<file path="config.mk">
export PLATFORM = asap7
export DESIGN_NAME = led_status_ctrl
export DESIGN_NICKNAME = d
export VERILOG_FILES = /design/src/rtl/led_status_ctrl.sv
export SDC_FILE = /design/constraint.sdc
export NUM_CORES = 1
export LEC_CHECK = 0
export ABC_AREA = 1
export BUFFER_PORTS_ARGS = -buffer_cell BUFx4_ASAP7_75t_R
export CORE_UTILIZATION = 40
export CORNER = TC
export CTS_CLUSTER_SIZE = 16
export DETAILED_ROUTE_END_ITERATION = 16
export PLACE_DENSITY = 0.7
export SLEW_MARGIN = 40
export SYNTH_ARGS = -nofsm -noshare
export SYNTH_HDL_FRONTEND = slang
export SYNTH_SLANG_ARGS = --single-unit
</file>
<file path="constraint.sdc">
# times in ps, capacitances in fF
create_clock -name clk_i -period 365 [get_ports clk_i]
set_clock_uncertainty 10 [all_clocks]
set_input_delay 18.25 -clock clk_i [delete_from_list [all_inputs] [get_ports clk_i]]
set_output_delay 18.25 -clock clk_i [all_outputs]
set_load 3 [all_outputs]
</file>
<file path="src/rtl/led_status_ctrl.sv">
// Run/stop LED and motor-run sequencer: IDLE/RUN/FAULT FSM with tick prescaler,
// button dwell guard and FAULT blink. Optional LED_CTRL_AUTO_RESTART_EN resumes RUN after a clear.
module led_status_ctrl #(
    parameter int unsigned TICK_DIV    = 50000,
    parameter int unsigned BLINK_TICKS = 250,
    parameter int unsigned HOLD_TICKS  = 4
) (
    input  logic       clk_i,
    input  logic       rst_i,
    input  logic       db_btn_i,
    input  logic       fault_i,
    input  logic       fault_clr_i,
    output logic       led_en_o,
    output logic       led_state_o,
    output logic       run_o,
    output logic [1:0] state_o
);

    localparam int unsigned PRESC_W = (TICK_DIV > 1) ? $clog2(TICK_DIV) : 1;
    localparam int unsigned BLINK_W = (BLINK_TICKS > 1) ? $clog2(BLINK_TICKS) : 1;
    localparam int unsigned DWELL_W = (HOLD_TICKS > 0) ? $clog2(HOLD_TICKS + 1) : 1;

    localparam logic [PRESC_W-1:0] PRESC_MAX = PRESC_W'(TICK_DIV - 1);
    localparam logic [PRESC_W-1:0] PRESC_ONE = PRESC_W'(1);
    localparam logic [BLINK_W-1:0] BLINK_MAX = BLINK_W'(BLINK_TICKS - 1);
    localparam logic [BLINK_W-1:0] BLINK_ONE = BLINK_W'(1);
    localparam logic [DWELL_W-1:0] DWELL_MAX = DWELL_W'(HOLD_TICKS);
    localparam logic [DWELL_W-1:0] DWELL_ONE = DWELL_W'(1);

    typedef enum logic [1:0] {
        ST_IDLE  = 2'd0,
        ST_RUN   = 2'd1,
        ST_FAULT = 2'd2
    } state_t;

    state_t             state_q, state_d;
    logic [PRESC_W-1:0] presc_q, presc_d;
    logic [BLINK_W-1:0] blink_q, blink_d;
    logic [DWELL_W-1:0] dwell_q, dwell_d;
    logic               btn_q;
    logic               led_state_q, led_state_d;
    logic               led_en_q, led_en_d;
    logic               run_q, run_d;
`ifdef LED_CTRL_AUTO_RESTART_EN
    logic               was_run_q, was_run_d;
`endif

    logic tick_s, btn_rise_s, dwell_ok_s, entry_s, blink_toggle_s;

    assign tick_s         = (presc_q == PRESC_MAX);
    assign btn_rise_s     = db_btn_i & ~btn_q;
    assign dwell_ok_s     = (dwell_q == DWELL_MAX);
    assign entry_s        = (state_d != state_q);
    assign blink_toggle_s = (state_q == ST_FAULT) && tick_s && (blink_q == BLINK_MAX);

    // Next-state selection; fault outranks any same-cycle button edge.
    always_comb begin
        state_d = state_q;
        if (fault_i) begin
            state_d = ST_FAULT;
        end else begin
            case (state_q)
                ST_IDLE: begin
                    if (btn_rise_s && dwell_ok_s) state_d = ST_RUN;
                    else                          state_d = ST_IDLE;
                end
                ST_RUN: begin
                    if (btn_rise_s && dwell_ok_s) state_d = ST_IDLE;
                    else                          state_d = ST_RUN;
                end
                ST_FAULT: begin
                    if (fault_clr_i) begin
`ifdef LED_CTRL_AUTO_RESTART_EN
                        state_d = was_run_q ? ST_RUN : ST_IDLE;
`else
                        state_d = ST_IDLE;
`endif
                    end else begin
                        state_d = ST_FAULT;
                    end
                end
                default: state_d = ST_IDLE;
            endcase
        end
    end

    // Counter and output next values derived from the chosen next state.
    always_comb begin
        presc_d = (presc_q == PRESC_MAX) ? '0 : (presc_q + PRESC_ONE);

        if (entry_s)                             dwell_d = '0;
        else if (tick_s && (dwell_q != DWELL_MAX)) dwell_d = dwell_q + DWELL_ONE;
        else                                     dwell_d = dwell_q;

        if ((state_d != ST_FAULT) || entry_s || blink_toggle_s) blink_d = '0;
        else if (tick_s)                                        blink_d = blink_q + BLINK_ONE;
        else                                                    blink_d = blink_q;

        case (state_d)
            ST_RUN:   led_state_d = 1'b1;
            ST_IDLE:  led_state_d = 1'b0;
            ST_FAULT: begin
                if (entry_s)             led_state_d = 1'b0;
                else if (blink_toggle_s) led_state_d = ~led_state_q;
                else                     led_state_d = led_state_q;
            end
            default:  led_state_d = 1'b0;
        endcase

        run_d    = (state_d == ST_RUN);
        led_en_d = entry_s || (led_state_d != led_state_q);

`ifdef LED_CTRL_AUTO_RESTART_EN
        if (entry_s && (state_d == ST_FAULT)) was_run_d = (state_q == ST_RUN);
        else                                  was_run_d = was_run_q;
`endif
    end

    // State, counters and registered outputs; reset strobes led_en to force red.
    always_ff @(posedge clk_i) begin
        if (rst_i) begin
            state_q     <= ST_IDLE;
            presc_q     <= '0;
            blink_q     <= '0;
            dwell_q     <= '0;
            btn_q       <= 1'b0;
            led_state_q <= 1'b0;
            led_en_q    <= 1'b1;
            run_q       <= 1'b0;
`ifdef LED_CTRL_AUTO_RESTART_EN
            was_run_q   <= 1'b0;
`endif
        end else begin
            state_q     <= state_d;
            presc_q     <= presc_d;
            blink_q     <= blink_d;
            dwell_q     <= dwell_d;
            btn_q       <= db_btn_i;
            led_state_q <= led_state_d;
            led_en_q    <= led_en_d;
            run_q       <= run_d;
`ifdef LED_CTRL_AUTO_RESTART_EN
            was_run_q   <= was_run_d;
`endif
        end
    end

    assign state_o     = state_q;
    assign run_o       = run_q;
    assign led_state_o = led_state_q;
    assign led_en_o    = led_en_q;

endmodule
</file>
==> impl_results.md, run 1 <==
* CTS max path bufs at 2
* # resized after CTS at 0
* Die Area at 106 um^2
* Worst min-delay path category: in2reg
* Vias in the first global route at 1576
* Clock sinks at 32
* Critical Path End: presc_q[14]
* Largest net degree at the start of global routing at 16
* Min Clock Period, post-route at 296 ps
* Worst Max-Slew Pin Slew at 87.5 ps
* P_sw at 0.0000428 W
* Post-layout util at 0.463
* Post-synth net total at 222
* Hpwl dp at 293 um
* Netlist cell types at 28
* Slowest-stage cell, CP: DFFHQNx1
* Post-Synthesis Cells at 217
* DRC viols at 0
* # nets final at 239
* Gr ovfl total at 0
* Worst rel slew slack at 0.726
* Via density at 5.37
* Status: finished clean
* Filler cells at 340
* Most frequent cells in the layout: 32 x DFFHQNx1, 31 x INVx1, 30 x NAND2x1
* CTS Hold Bufs at 4
* Worst Path Buf+Inv at 1
* CP delay by family, top: simple AND/OR/NAND/NOR gates
* Chip width at 10.3 um
* Final ANT Viol Nets at 0
* # setup viols final at 0
* Post-synthesis cell area at 27.7 um^2
* Routing usage on M2 at 0.0937
* Most frequent CP cell: NOR2x2
* Setup repair bufs after CTS at 0
* Reg2Reg Depth at 7
* Core area at 66.9 um^2
* IO buf count at 9
* Internal at 0.000134 W
* Max Fclk at 3380 MHz
* Critical Path Start Type: register
* Critical path, cell by cell: NOR2x2 -> NAND3x2 -> NOR2x2 -> AO21x1 -> INVx4 -> OAI21x1 -> AOI21x1
* Crit path kind: reg2reg
* Clk pin slew, worst setup/hold paths at 29 ps
* Most common cell after layout, fill and taps aside: DFFHQNx1
* Global-route wire length before repair at 636 um
* Clk pwr share at 0.328
* Setup_tns at 0 ps
* Number of synthesis warnings at 1
* Share of cells above drive strength 1 at 0.306
* Final Wtd Congestion at 0.516
* Tot GR Track Use at 0.0446
* # diodes at 0
* CP max FO at 9
* 1st-iter DRT viols at 21
* Critical Path Max Stage Delay at 73 ps
* Root buffer cell: BUFx2
* PD cells at 5720 mW/mm^2
* Post-synthesis sequential area ratio at 0.337
* WP data required at 392 ps
* IO Count at 10
* GR peak layer: M2
* DR WL/cell at 1.21 um
* GRT M3 Usage at 0.0927
* Worst R2R Setup Slack at 69 ps
* GRT M4 Usage at 0.0157
* CTS tree: built
* Sw Share at 0.242
* Worst-Skew Late Latency at 50 ps
* Pleak at 26.1 nW
* Seq cells post-synth at 32
* RSZ-0062 raised after global routing: no
* Fin Hold WS at 8.45 ps
* Initial Util at 0.414
* H-tree levels at 2
* Worst vdd ir at 1400 uV
* Max Cap Violations at 0
* CTS buffer count at 5
* Fin cells at 295
* FF-to-FF Start: presc_q[2]
* Die Y at 10.3 um
* Routed wire length at 357 um
* Placed cell count at 283
* Core Rows at 30
* Final worst-path cycle share at 0.810
* Final hold vios at 0
* Crit Reg-Reg Endpoint: presc_q[14]
* Vias at 1585
* Worst Setup End Kind: register
* Seq pwr share at 0.596
* Final Max Tran Viols at 0
* Gate power share at 0.076
* Stages on the worst setup path at 7
* Mean Syn Cell Area at 0.128 um^2
* First-pass DRT Iterations at 3
* Beginning of the critical path: presc_q[2]
* CP arrival at 323 ps
* Layout area overhead at 12.0%
## cell type report
type / instances / area (um^2) / share of cell area
clock buffer: 8 / 0.627 / 0.0202
sequential: 32 / 9.33 / 0.301
inverter: 35 / 1.69 / 0.0546
timing repair buffer: 13 / 1.21 / 0.0391
tap: 60 / 1.75 / 0.0565
multi-input combinational: 147 / 16.4 / 0.528
## worst min path at each step
stage          startpoint    endpoint  depth (start not counted)
5_1_grt           fault_i  state_o[1]                          3
6_report          fault_i  state_o[1]                          3
3_5_place_dp     db_btn_i       btn_q                          2
3_3_place_gp     db_btn_i       btn_q                          2
4_1_cts           fault_i  state_o[1]                          3
2_1_floorplan    db_btn_i       btn_q                          1
## cell usage after synthesis (all sizes together)
| cell | instances | area, um^2 |
|---|---|---|
| AND2 | 12 | 1.11 |
| AND3 | 13 | 1.14 |
| AND4 | 2 | 0.204 |
| AO21 | 8 | 0.714 |
| AOI21 | 12 | 1.40 |
| AOI211 | 1 | 0.175 |
| BUF | 3 | 0.277 |
| DFFHQN | 32 | 9.33 |
| INV | 35 | 1.69 |
| NAND2 | 32 | 2.92 |
| NAND3 | 6 | 1.49 |
| NOR2 | 32 | 3.56 |
| NOR3 | 1 | 0.160 |
| OA21 | 3 | 0.306 |
| OAI21 | 7 | 0.816 |
| OR2 | 2 | 0.175 |
| OR4 | 6 | 0.612 |
| XOR2 | 10 | 1.60 |
## worst register-to-register path: cells and delay by family (launching register included)
family	cells	stage delay [ps]
buffers and inverters	1	28
AND/OR/NAND/NOR	3	86
AO/OA/AOI/OAI	3	87
flip-flops	1	73
## stage by stage
stage / area [um^2] / setup WS, ps / power, W
6_report: 31.0 / 69.2 / 0.000177
5_1_grt: 31.0 / 55.6 / 0.000182
4_1_cts: 31.0 / 66.9 / 0.000179
3_5_place_dp: 30.1 / 68.4 / 0.000123
3_3_place_gp: 30.1 / 73.1 / 0.000123
2_1_floorplan: 27.7 / 97.6 / 0.000120
## per-layer routing
| metal | wire length (um) | share of wire |
|---|---|---|
| M4 | 14 | 0.039 |
| M3 | 183 | 0.51 |
| M7 | 0 | 0 |
| M6 | 0 | 0 |
| M5 | 8 | 0.022 |
| M2 | 151 | 0.42 |
## power groups by stage
stage                     combinational, W  sequential (W)   clock, W
after global placement           0.0000128        0.000110          0
final                            0.0000134        0.000106  0.0000582
after global routing             0.0000141        0.000106  0.0000626
after floorplan                  0.0000102        0.000110          0
after CTS                        0.0000136        0.000106  0.0000598
after detailed placement         0.0000128        0.000110          0
## flip-flops by register name, summed over array words and instances, names as in the netlist
signal       flops
btn_q            1
led_state_o      1
presc_q         16
run_o            1
led_en_o         1
state_o          1
dwell_q          3
blink_q          8
## cells by family (layout without fill, tap and decap cells)
group,after synthesis,count (layout),synth area share
flip-flops,32,32,0.337
buffers and inverters,38,56,0.0711
XOR/XNOR,10,10,0.0580
AND/OR/NAND/NOR,106,106,0.410
AO/OA/AOI/OAI,31,31,0.123
(Power assumes the default switching activity.)
==> run 2, diff against run 1 <==
Settings changed: ABC_AREA 1 to 0, PLACE_DENSITY 0.7 to 0.72.
Clock period 365 ps to 260 ps, I/O delays scaled along.
==> run 2 against run 1 <==
  * The flow now finishes with violations (setup timing)
  * Global-route usage grew 0.97 points
  * Critical path depth fell by 1
  * Synthesized cell count down 22%
  * Total power up 40%
  * Via count grew 1.1%
  * First-iteration DRC count rose by 86%
  * Die area fell by 15%
  * Setup slack got worse by 100 ps
  * Routed wire length increased by 1.4%
  * Maximum frequency is essentially flat
  * Critical path type unchanged
==> impl_results.md, run 2 <==
* Gr ovfl total at 0
* Failing checks: setup timing
* DR WL M3 at 174 um
* Status: finished with violations
* Largest register by flop count: presc_q
* FF-to-FF Start: presc_q[3]
* Final worst-path cycle share at 1.14
* Design Power at 0.000248 W
* CP max FO at 6
* Biggest regs: presc_q: 16 flops, blink_q: 8 flops, dwell_q: 3 flops
* Layout area overhead at 25.4%
* Asr flop ratio synth at 0
* Global-route wire length before repair at 627 um
* Worst Setup End Kind: register
* Critical Path Start Type: register
* Most used flip-flop cell after synthesis: DFFHQNx1
* Post-Synthesis Cells at 170
* Stages on the worst setup path at 6
* Min Clock Period, post-route at 296 ps
* Root buffer cell: BUFx2
* Seq cells post-synth at 32
* Clock sinks at 32
* Max Cap Violations at 0
* Yosys top cell by area: DFFHQNx1
* M4 WL at 16 um
* Worst Max-Slew Pin Slew at 58.3 ps
* Area contributors post-synth: DFFHQNx1 42%, AND3x1 8.6%, NAND2x1 8.6%, OR3x1 4.7%, OR4x1 4.5%
* Critical Path End: blink_q[6]
* Die Y at 9.49 um
* Share of cells above drive strength 1 at 0.389
* Clk pin slew, worst setup/hold paths at 29 ps
* Worst-Skew Late Latency at 50 ps
* Worst vdd ir at 1910 uV
* Worst min-delay path category: in2reg
* Post-synth top area share at 0.416
* Post-layout util at 0.518
* Critical path, cell by cell: BUFx3 -> OR4x1 -> OR4x1 -> OR5x1 -> XOR2x2 -> AND2x2
* DRT M2 WL at 158 um
* Placed cell areas at 26.5 um^2
* IO buf count at 9
* Worst rel slew slack at 0.818
* Final Wtd Congestion at 0.524
* Final hold vios at 0
* DR WL/cell at 1.34 um
* PD cells at 8830 mW/mm^2
* Max Fclk at 3380 MHz
* Final ANT Viol Nets at 0
* Hpwl dp at 268 um
* Reg2Reg Depth at 6
* Worst Path Buf+Inv at 1
* # nets final at 221
* Post-synthesis sequential area ratio at 0.416
* Core area at 54.3 um^2
* Crit Reg-Reg Endpoint: blink_q[6]
* Filler cells at 280
* Max reg flops at 16
* CTS buffer count at 5
* Most numerous cell in the Yosys netlist: DFFHQNx1
* CP delay by family, top: simple AND/OR/NAND/NOR gates
* Most common cell after layout, fill and taps aside: DFFHQNx1
* Netlist cell types at 24
* Post-synthesis cell area at 22.4 um^2
* Final instance area at 28.1 um^2
* Tot GR Track Use at 0.0543
* Via density at 5.93
* Crit path kind: reg2reg
* Number of synthesis warnings at 1
* CP arrival at 325 ps
* Most frequent CP cell: OR4x1
* Most frequent cells in the layout: 32 x DFFHQNx1, 28 x BUFx3, 22 x NAND2x1, 22 x AND3x1, 15 x INVx1
* CTS max path bufs at 2
* Slowest-stage cell, CP: DFFHQNx1
* Vias at 1602
* Initial Util at 0.413
* Final Max Tran Viols at 0
* # setup viols final at 25
* WP data required at 289 ps
* Mean Syn Cell Area at 0.132 um^2
* Fin Hold WS at 3.85 ps
* IO Count at 10
* Vias in the first global route at 1550
* Core Rows at 27
* Placement Setup Slack at -43.6 ps
* CTS tree: built
* 1st-iter DRT viols at 39
* RSZ-0062 raised after global routing: yes
* Worst R2R Setup Slack at -36 ps
* # diodes at 0
* Die Area at 90.0 um^2
* Largest net degree at the start of global routing at 13
* Worst setup margin at -35.7 ps
* Post-synth net total at 175
* Chip width at 9.49 um
* Critical Path Max Stage Delay at 57 ps
* Routed wire length at 362 um
* H-tree levels at 2
* DRC viols at 0
* Beginning of the critical path: presc_q[3]
* List of most frequent post-synthesis cells: 32 x DFFHQNx1, 22 x AND3x1, 22 x NAND2x1, 15 x INVx1, 12 x OR3x1
* Pleak at 27.9 nW
* First-pass DRT Iterations at 2
[run 2: timing repair]
item | in CTS | in global routing
resized for setup | 0 | 1
hold buffers | 6 | 0
setup buffers | 5 | 1
pin swaps | 18 | 12
endpoints found under the setup margin | 25 | 25
hold endpoints to repair | 8 | 0
[run 2: worst min-delay path by stage]
stage | cells past startpoint | slack [ps] | from | endpoint
after global routing | 4 | 2 | fault_i | state_o[1]
after floorplan | 1 | -2 | rst_i | state_o[1]
after global placement | 2 | 25 | rst_i | state_o[1]
final | 4 | 4 | fault_i | state_o[1]
after detailed placement | 2 | 26 | rst_i | state_o[1]
after CTS | 4 | 2 | fault_i | state_o[1]
[run 2: cell type report]
type | instances | area (um^2) | share of cell area
inverter | 15 | 0.656 | 0.0233
multi-input combinational | 119 | 12.2 | 0.433
sequential | 32 | 9.33 | 0.332
timing repair buffer | 43 | 3.81 | 0.135
clock buffer | 7 | 0.598 | 0.0212
tap | 54 | 1.57 | 0.0560
[run 2: metal layers]
| metal | share of wire | vias up | track usage |
|---|---|---|---|
| M1 | - | 682 | - |
| M6 | 0 | 0 | 0 |
| M7 | 0 | - | 0 |
| M4 | 0.044 | 12 | 0.0188 |
| M2 | 0.44 | 864 | 0.116 |
| M5 | 0.036 | 0 | 0.0230 |
| M3 | 0.48 | 44 | 0.107 |
[run 2: logic make-up after synthesis]
family          count (synthesis)  synth area share
compound gates                 15            0.0916
buf+inv                        19            0.0474
flops                          32             0.416
xor+xnor                        6            0.0429
simple gates                   98             0.402
[run 2: where the power goes]
group	total, W	switching, W	internal [W]
clock network	0.0000810	0.0000474	0.0000336
registers	0.000148	0.00000166	0.000147
logic	0.0000190	0.00000872	0.0000103
total	0.000248	0.0000578	0.000191
[run 2: tightest hold or removal path: cells and delay by family]
family	cells	cell delay, ps
AO/OA/AOI/OAI	1	12
buffers and inverters	3	55
[run 2: metrics by stage]
step / cells / setup TNS (ps)
5_1_grt: 270 / -784
2_1_floorplan: 170 / -783
4_1_cts: 269 / -576
3_5_place_dp: 251 / -584
6_report: 270 / -578
3_3_place_gp: 251 / -546
